===== config.mk =====
export PLATFORM = ihp-sg13g2
export DESIGN_NAME = lc3_writeback_stage
export DESIGN_NICKNAME = d
export VERILOG_FILES = /design/src/rtl/lc3_writeback_stage.sv
export SDC_FILE = /design/constraint.sdc
export NUM_CORES = 1
export LEC_CHECK = 0
export ABC_AREA = 1
export BUFFER_PORTS_ARGS = -buffer_cell sg13g2_buf_2
export CORE_MARGIN = 20
export CORE_UTILIZATION = 30
export DETAILED_ROUTE_END_ITERATION = 10
export SETUP_SLACK_MARGIN = 0.1
export SYNTH_ARGS = -nofsm -noshare
export SYNTH_HDL_FRONTEND = slang
export SYNTH_SLANG_ARGS = --single-unit

===== constraint.sdc =====
create_clock -name clock -period 2.49 [get_ports clock]
set_clock_uncertainty 0.15 [all_clocks]
set_input_delay 0.1245 -clock clock [delete_from_list [all_inputs] [get_ports clock]]
set_output_delay 0.1245 -clock clock [all_outputs]
set_load 0.02 [all_outputs]

===== src/rtl/lc3_writeback_stage.sv =====
// LC-3 writeback stage: source mux, 8x16 register file with two read ports, and NZP condition codes.
// Optional macro WB_READ_BYPASS_EN forwards same-cycle write data onto the read ports.
module lc3_writeback_stage (
  input  logic        clock,
  input  logic        reset,
  input  logic [1:0]  W_Control_in,
  input  logic [15:0] npc,
  input  logic [15:0] aluout,
  input  logic [15:0] pcout,
  input  logic [15:0] memout,
  input  logic        enable_writeback,
  input  logic [2:0]  sr1,
  input  logic [2:0]  sr2,
  input  logic [2:0]  dr,
  output logic [15:0] d1,
  output logic [15:0] d2,
  output logic [2:0]  psr
);

  logic [7:0][15:0] regs_q;
  logic [7:0][15:0] regs_d;
  logic [2:0]       psr_q;
  logic [2:0]       psr_d;
  logic [15:0]      wb_data_s;

  function automatic logic [2:0] nzp_of(input logic [15:0] value);
    if (value[15]) begin
      return 3'b100;
    end else if (value == 16'h0000) begin
      return 3'b010;
    end else begin
      return 3'b001;
    end
  endfunction

  // Writeback source select.
  always_comb begin
    case (W_Control_in)
      2'd0:    wb_data_s = aluout;
      2'd1:    wb_data_s = pcout;
      2'd2:    wb_data_s = memout;
      2'd3:    wb_data_s = npc;
      default: wb_data_s = aluout;
    endcase
  end

  // Next-state for the register file and condition codes.
  always_comb begin
    regs_d = regs_q;
    psr_d  = psr_q;
    if (enable_writeback) begin
      regs_d[dr] = wb_data_s;
      psr_d      = nzp_of(wb_data_s);
    end else begin
      regs_d = regs_q;
      psr_d  = psr_q;
    end
  end

  // State registers; reset clears everything without waiting for a clock.
  always_ff @(posedge clock or posedge reset) begin
    if (reset) begin
      regs_q <= '0;
      psr_q  <= 3'b000;
    end else begin
      regs_q <= regs_d;
      psr_q  <= psr_d;
    end
  end

  // Read ports.
  always_comb begin
`ifdef WB_READ_BYPASS_EN
    // Forward the pending write, but never while reset holds the file at zero.
    if (!reset && enable_writeback && (sr1 == dr)) begin
      d1 = wb_data_s;
    end else begin
      d1 = regs_q[sr1];
    end
    if (!reset && enable_writeback && (sr2 == dr)) begin
      d2 = wb_data_s;
    end else begin
      d2 = regs_q[sr2];
    end
`else
    d1 = regs_q[sr1];
    d2 = regs_q[sr2];
`endif
  end

  assign psr = psr_q;

endmodule


# Word-level counts from Yosys, hierarchy flattened
# Index checks and enable logic that the tools add are counted.
# totals
reg_bits	131
latch_bits	0
ramBits	0
romBits	0
memories	0
# op_classes
n_addsub	0
multipliers	0
n_div	0
order_cmp	4
eq_ne	3
shifts	0
mux	10
n_bitwise	0
reduce_logical	3
# ops
operator	n
128-bit bitwise mux	1
16-bit binary-select mux with 3-bit select	2
16-bit one-hot mux with 4 select lines	1
16-bit demux with 3-bit select	1
16-bit 2-to-1 mux	3
16-bit zero test	1
3-bit by 4-bit less-than comparator with 1-bit output, second input constant	3
2-bit == test, second input constant	2
3-bit by 1-bit greater-or-equal comparator with 1-bit output, second input constant	1
3-bit 2-to-1 mux	1
2-bit by 1-bit == test with 1-bit output, second input constant	1
2-bit zero test	1
2-bit 2-to-1 mux	1
1-bit logical AND	1

# Depth between registers and ports, before layout
# Gate-level depths: netlist (run 1).
# depth
ltp_word	5
depth_mapped	13
depth_no_buf	11

# Worst setup path after synthesis (run 1)
# No wires, ideal clock.
# synth_timing
path_kind	in2reg
start	input port W_Control_in[0]
end	register psr_q[0] (netlist: psr[0])
setup_ps	118
t_arrival_ps	817
required_time_ps	2222
setup_slack_ps	1405
stages	12
n_path_buf	2
path_cell_list	buf_16 nand2_2 buf_8 nor2_1 nor2_1 nand2_2 nor2_1 nand2_2 nor2_2 nand2_2 nand2_2 nand2_2
# synth_via
elab_chain_len	5
word_cells_on_any_way	8
cone_classes	eq/ne: 3; mux: 3; reduce/logical: 2
# synth_lines
item	line	text
start: declaration	6	input logic [1:0] W_Control_in,
2-bit == test (tied with other cells)	38	case (W_Control_in)
16-bit one-hot mux with 4 select lines (*)	38	
16-bit zero test	29	end else if (value == 16'h0000) begin
2-bit 2-to-1 mux	29	
3-bit 2-to-1 mux (*)	27	if (value[15]) begin
end signal: assignment	67	psr_q <= psr_d;
end: declaration	22	logic [2:0] psr_q;
# Mark *: on every way between the ends. The rest lies on a longest branch, timed or not.
# A chain may end at the register's enable or synchronous reset.

# Worst setup path in the final report (run 1)
# layout_timing
start	input port W_Control_in[1]
end	register regs_q[77] in the netlist's numbering
# layout_via
elab_chain_len	3
word_cells_on_any_way	6
cone_classes	eq/ne: 3; mux: 2; reduce/logical: 1
# layout_lines
item	line	text
2-bit == test (tied with other cells)	38	
16-bit one-hot mux with 4 select lines (*)	38	
128-bit bitwise mux (*)	52	regs_d[dr] = wb_data_s;
end signal: assignment	66	regs_q <= regs_d;
end: declaration	20	logic [7:0][15:0] regs_q;
# Marks and branches as above.

==> results of run 1 <==
## through the flow
stage                     hold slack [ns]  area [µm²]  worst slack (ns)    util  power (mW)
after floorplan                   0.07722       14480            0.8619       -       4.199
after global placement             0.1278       15650            0.8898  0.3311       4.532
after detailed placement           0.1331       15650            0.8729  0.3311       4.562
after CTS                        0.002884       17560            0.4744  0.3716       7.285
after global routing             0.008188       17560            0.2634  0.3716       7.552
final                             0.01407       17560            0.4115  0.3716       7.265
## cell families after synthesis
group	count (synthesis)	synth area share
buf+inv	196	0.09690
compound gates	385	0.2492
simple gates	374	0.2106
flops	131	0.4434
## per-layer routing
metal,global-route usage,wire length (µm),vias up
Metal5,0,5,-
Metal4,0.001596,1405,2
Metal3,0.1078,15240,240
Metal2,0.1738,18460,3632
Metal1,-,-,4162
## registers in the layout (all words and copies together), names as in the netlist
name	cells
psr	3
regs_q	128
## cell usage after synthesis
cell type	instances	area, µm²
nor2_2	21	228.6
nor2b_1	34	308.4
inv_2	1	7.258
buf_16	1	45.36
dfrbpq_1	131	6418
nor2b_2	1	12.70
inv_1	106	577.0
o21ai_1	164	1488
nor2_1	88	638.7
buf_8	5	117.9
buf_1	54	391.9
nand3_1	15	136.1
a22oi_1	64	694.3
buf_2	29	263.1
nand2_2	20	217.7
nand2b_1	32	290.3
nor3_1	2	18.14
a21oi_1	157	1424
nand2b_2	4	58.06
nand2_1	157	1139
## layout make-up
type,instances,area (µm²),area share
repair buffers,269,2380,0.1356
clock buffers,49,1504,0.08565
multi-input cells,759,6657,0.3791
flip-flops and latches,131,6418,0.3654
inverters,107,586.1,0.03337
clock inverters,3,16.33,0.0009298
## worst paths after layout
path                            startpoint           to  slack (ns)  depth (start not counted)
setup / recovery           W_Control_in[1]   regs_q[77]        0.41                         12
hold / removal                      npc[5]  regs_q[101]        0.01                          6
setup reg to reg                regs_q[77]   regs_q[77]        1.56                          3
hold reg to reg                 regs_q[71]   regs_q[71]        0.14                          2
max in group asynchronous            reset  regs_q[102]        1.58                          5
min in group asynchronous            reset    regs_q[0]        0.08                          3
## cells in the final DEF (no fill, tap or decap), drive strengths merged
| cell type | netlist | routed |
|---|---|---|
| dfrbpq | 131 | 131 |
| nor2b | 35 | 35 |
| nand2 | 177 | 177 |
| inv | 107 | 110 |
| o21ai | 164 | 164 |
| a21oi | 157 | 157 |
| dlygate4sd3 | 0 | 24 |
| nor3 | 2 | 2 |
| nor2 | 109 | 109 |
| nand3 | 15 | 15 |
| buf | 89 | 294 |
| nand2b | 36 | 36 |
| a22oi | 64 | 64 |
## critical path, stage by stage
cell,delay (ns)
buf_2,0.09
buf_1,0.15
nand2_2,0.09
buf_1,0.17
nor2_1,0.06
nor2_1,0.07
dlygate4sd3_1,0.40
nand2_2,0.10
dlygate4sd3_1,0.43
nor2_1,0.06
a21oi_1,0.04
dlygate4sd3_1,0.39
## power breakdown
group	internal (mW)	switching [mW]
Sequential	3.36	0.144
Combinational	0.417	0.659
Clock	1.90	0.781
==> results.json, run 1 <==
{
  "cts_buffer_depth": 3,
  "track_usage": 0.06901,
  "initial_core_util": 0.3063,
  "grt_max_degree": 17,
  "syn_inst": 1086,
  "min_path_type": "in -> reg",
  "fmax_mhz": 481.1,
  "clk_latency_ns": 0.36,
  "violations": "fanout limit",
  "die-area_um2": 67430,
  "power.leakage_nw": 1956,
  "setup_violations": 0,
  "yosysWarnings": 1,
  "taps": 0,
  "route.vias.total": 8036,
  "power.density_nw_per_um2": 413.7,
  "htreeDepth": 5,
  "drc": 0,
  "first_pass_iters": 4,
  "syn_to_final_growth_pct": 21.31,
  "startpoint_type": "input port",
  "layout-drive-gt1-share": 0.1616,
  "num-nets-final": 1395,
  "cap_violations": 0,
  "tightest_slew_ns": 0.5344,
  "syn-num-nets": 1164,
  "rows": 57,
  "crit_path_max_fanout": 7,
  "drv_fanout": 1,
  "io_pins": 113,
  "syn-cell-area_um2": 14480,
  "grt_pass1_wl_um": 54860,
  "finalHoldViolations": 0,
  "vdd_ir_drop_max_v": 0.009803,
  "fillers": 3056,
  "die_y_um": 259.7,
  "outcome": "finished, violations left",
  "cts-hold-fix-buffers": 24,
  "core-area_um2": 47260,
  "ant_nets": 0,
  "avgSynthCellArea_um2": 13.33,
  "wl_per_cell_um": 26.64,
  "ys_types": 20,
  "crit_type": "in -> reg",
  "grt_pass1_vias": 7919,
  "end_kind": "register",
  "routed_via_density": 6.097,
  "ys_ff_latch": 131,
  "critPathArrivalTime_ns": 2.17,
  "port_buffers": 112,
  "hpwl_um": 27400,
  "cts-resized-gates": 0,
  "cts_buffers": 49,
  "cts_tree": "built",
  "min_period_over_period": 0.8347,
  "path_clk_slew_ns": 0.02,
  "dp.cells": 1242,
  "clock_sinks": 131,
  "dr.first_iter.drc_count": 424,
  "ys_seq_area_frac": 0.4434,
  "cts_setup_buffers": 0,
  "wl_um": 35110,
  "globalRoute.totalOverflow": 0,
  "maxSlewViolCount": 0,
  "antenna_found_initial": 0,
  "cp_data_required_time_ns": 2.59,
  "n_antenna_cell": 0,
  "root_buffer": "buf_8",
  "rsz0062_at_grt": "false",
  "layout.cells.non_filler": 1318,
  "relSlewSlack": 0.7869,
  "tns_ns": 0,
  "chipWidth_um": 259.7,
  "min_period_ns": 2.079,
  "gp_congestion": 0.5160
}
No activity file was read; power rests on OpenSTA's default activity.
==> run 2: changes to the inputs <==
- ABC_AREA: 1 -> 0
- clock period: 2.49 -> 1.9 ns (I/O delays scaled with it)
==> results.json, run 2 <==
{
  "syn-num-nets": 531,
  "cp_data_required_time_ns": 2.00,
  "seq_area_um2": 6418,
  "final_common_cell": "mux2_1",
  "crit_type": "in -> reg",
  "yosys-top-cells-area": "dfrbpq_1, mux4_1, mux2_1",
  "vdd_ir_drop_max_v": 0.009273,
  "grt_max_degree": 17,
  "relSlewSlack": 0.8470,
  "n_antenna_cell": 0,
  "wl_per_cell_um": 46.85,
  "wl_metal3_um": 14180,
  "finalHoldViolations": 0,
  "globalRoute.totalOverflow": 0,
  "antenna_found_initial": 0,
  "layout-drive-gt1-share": 0.2731,
  "rsz0062_at_grt": "false",
  "grt_pass1_vias": 5274,
  "core-area_um2": 42910,
  "largest_register_ffs": 128,
  "ys_types": 15,
  "avgSynthCellArea_um2": 29.32,
  "grt_pass1_wl_um": 44580,
  "cts_tree": "built",
  "cp_common_cell": "dlygate4sd3_1",
  "initial_core_util": 0.3095,
  "startpoint_type": "input port",
  "hold_ws_ns": 0.07687,
  "fillers": 2566,
  "crit_chain": "dlygate4sd3_1 > buf_2 > nand2b_1 > dlygate4sd3_1 > nor2_1 > dlygate4sd3_1 > mux2_1",
  "outcome": "finished, violations left",
  "power.density_nw_per_um2": 637.1,
  "end_kind": "register",
  "wl_metal2_um": 16550,
  "track_usage": 0.06577,
  "taps": 0,
  "routed_via_density": 7.074,
  "syn_to_final_growth_pct": 20.83,
  "setup_violations": 0,
  "route.vias.total": 4662,
  "ys_ff_latch": 131,
  "num-nets-final": 736,
  "tns_ns": 0,
  "yosysWarnings": 1,
  "drv_fanout": 1,
  "synthTopCellsByCount": "mux2_1, dfrbpq_1, mux4_1, buf_2, buf_1",
  "power.leakage_nw": 1813,
  "critPathSlowestCell": "dlygate4sd3_1",
  "rrSetupSlack_ns": 1.28,
  "clock_sinks": 131,
  "die_y_um": 250.4,
  "gp_congestion": 0.5530,
  "root_buffer": "buf_8",
  "synth_top_flop_cell": "dfrbpq_1",
  "die-area_um2": 62710,
  "cts_buffer_depth": 3,
  "crit_path_max_fanout": 4,
  "cts_buffers": 49,
  "min_period_over_period": 0.8840,
  "top_register": "regs_q",
  "clk_latency_ns": 0.37,
  "final_cell_mix": "mux2_1, dfrbpq_1, buf_2",
  "rows": 54,
  "violations": "fanout limit",
  "cap_violations": 0,
  "ant_nets": 0,
  "min_period_ns": 1.680,
  "cts_setup_buffers": 0,
  "synth.largest_area_cell": "dfrbpq_1",
  "syn-cell-area_um2": 13280,
  "yosys.area.top_type_share": 0.4831,
  "critPathArrivalTime_ns": 1.78,
  "dr.first_iter.drc_count": 171,
  "min_path_type": "in -> reg",
  "slowest_delay_ns": 0.43,
  "hpwl_um": 23640,
  "maxSlewViolCount": 0,
  "tightest_slew_ns": 0.3836,
  "first_pass_iters": 4,
  "port_buffers": 112,
  "fmax_mhz": 595.4,
  "drc": 0,
  "wl_um": 30880,
  "path_clk_slew_ns": 0.02,
  "ys_seq_area_frac": 0.4831,
  "io_pins": 113,
  "multi_input_area_um2": 6229,
  "wl_metal4_um": 144,
  "htreeDepth": 5,
  "chipWidth_um": 250.4,
  "yosysMostFrequentCell": "mux2_1",
  "syn_inst": 453
}
[run 2: stage by stage]
stage | util | instances | power [mW] | setup WS (ns) | instance area, µm²
after global routing | 0.3740 | 659 | 10.56 | 0.2024 | 16050
final | 0.3740 | 659 | 10.23 | 0.2204 | 16050
after floorplan | - | 453 | 6.136 | 0.3014 | 13290
after detailed placement | 0.3348 | 597 | 6.717 | 0.1982 | 14370
after global placement | 0.3348 | 597 | 6.627 | 0.2323 | 14370
after CTS | 0.3740 | 659 | 10.25 | 0.2739 | 16050
[run 2: area by class of cell]
cell class / instances / share of cell area
multi-input cells: 264 / 0.3881
clock inverters: 3 / 0.001017
clock buffers: 49 / 0.09371
repair buffers: 211 / 0.1169
inverters: 1 / 0.0004522
flip-flops and latches: 131 / 0.3998
[run 2: kinds of logic after synthesis]
kind of cell,count (synthesis),synth area share
multiplexers,242,0.4508
AO/OA/AOI/OAI,1,0.0006830
AND/OR/NAND/NOR,21,0.01748
flip-flops,131,0.4831
buffers and inverters,58,0.04794
[run 2: metal layers]
layer	GRT usage	up-vias	part of all wire
Metal4	0	0	0.0047
Metal3	0.1092	32	0.46
Metal5	0	-	0
Metal2	0.1588	2262	0.54
Metal1	-	2368	-
[run 2: worst max-delay path: cells and delay by family]
family	cells	cell delay [ns]
muxes	1	0.16
buffers and inverters	4	1.29
and+or+nand+nor	2	0.23
[run 2: power by group]
group	switching [mW]	internal [mW]
clock	1.02	2.50
sequential	0.361	4.64
combinational	0.682	1.02
total	2.07	8.16
[run 2: final timing paths]
path | from | to | cells past startpoint
max | dr[1] | regs_q[95] | 7
min | pcout[4] | psr[0] | 5
min reg2reg | psr[0] | psr[0] | 2
max reg2reg | regs_q[87] | regs_q[87] | 1
max in group asynchronous | reset | regs_q[52] | 6
min in group asynchronous | reset | regs_q[45] | 3
[run 2: timing repair]
| action | in CTS | in global routing |
|---|---|---|
| hold endpoints to repair | 12 | 0 |
| setup endpoints to repair | 0 | 0 |
| resized for setup | 0 | 0 |
| hold buffers | 10 | 0 |
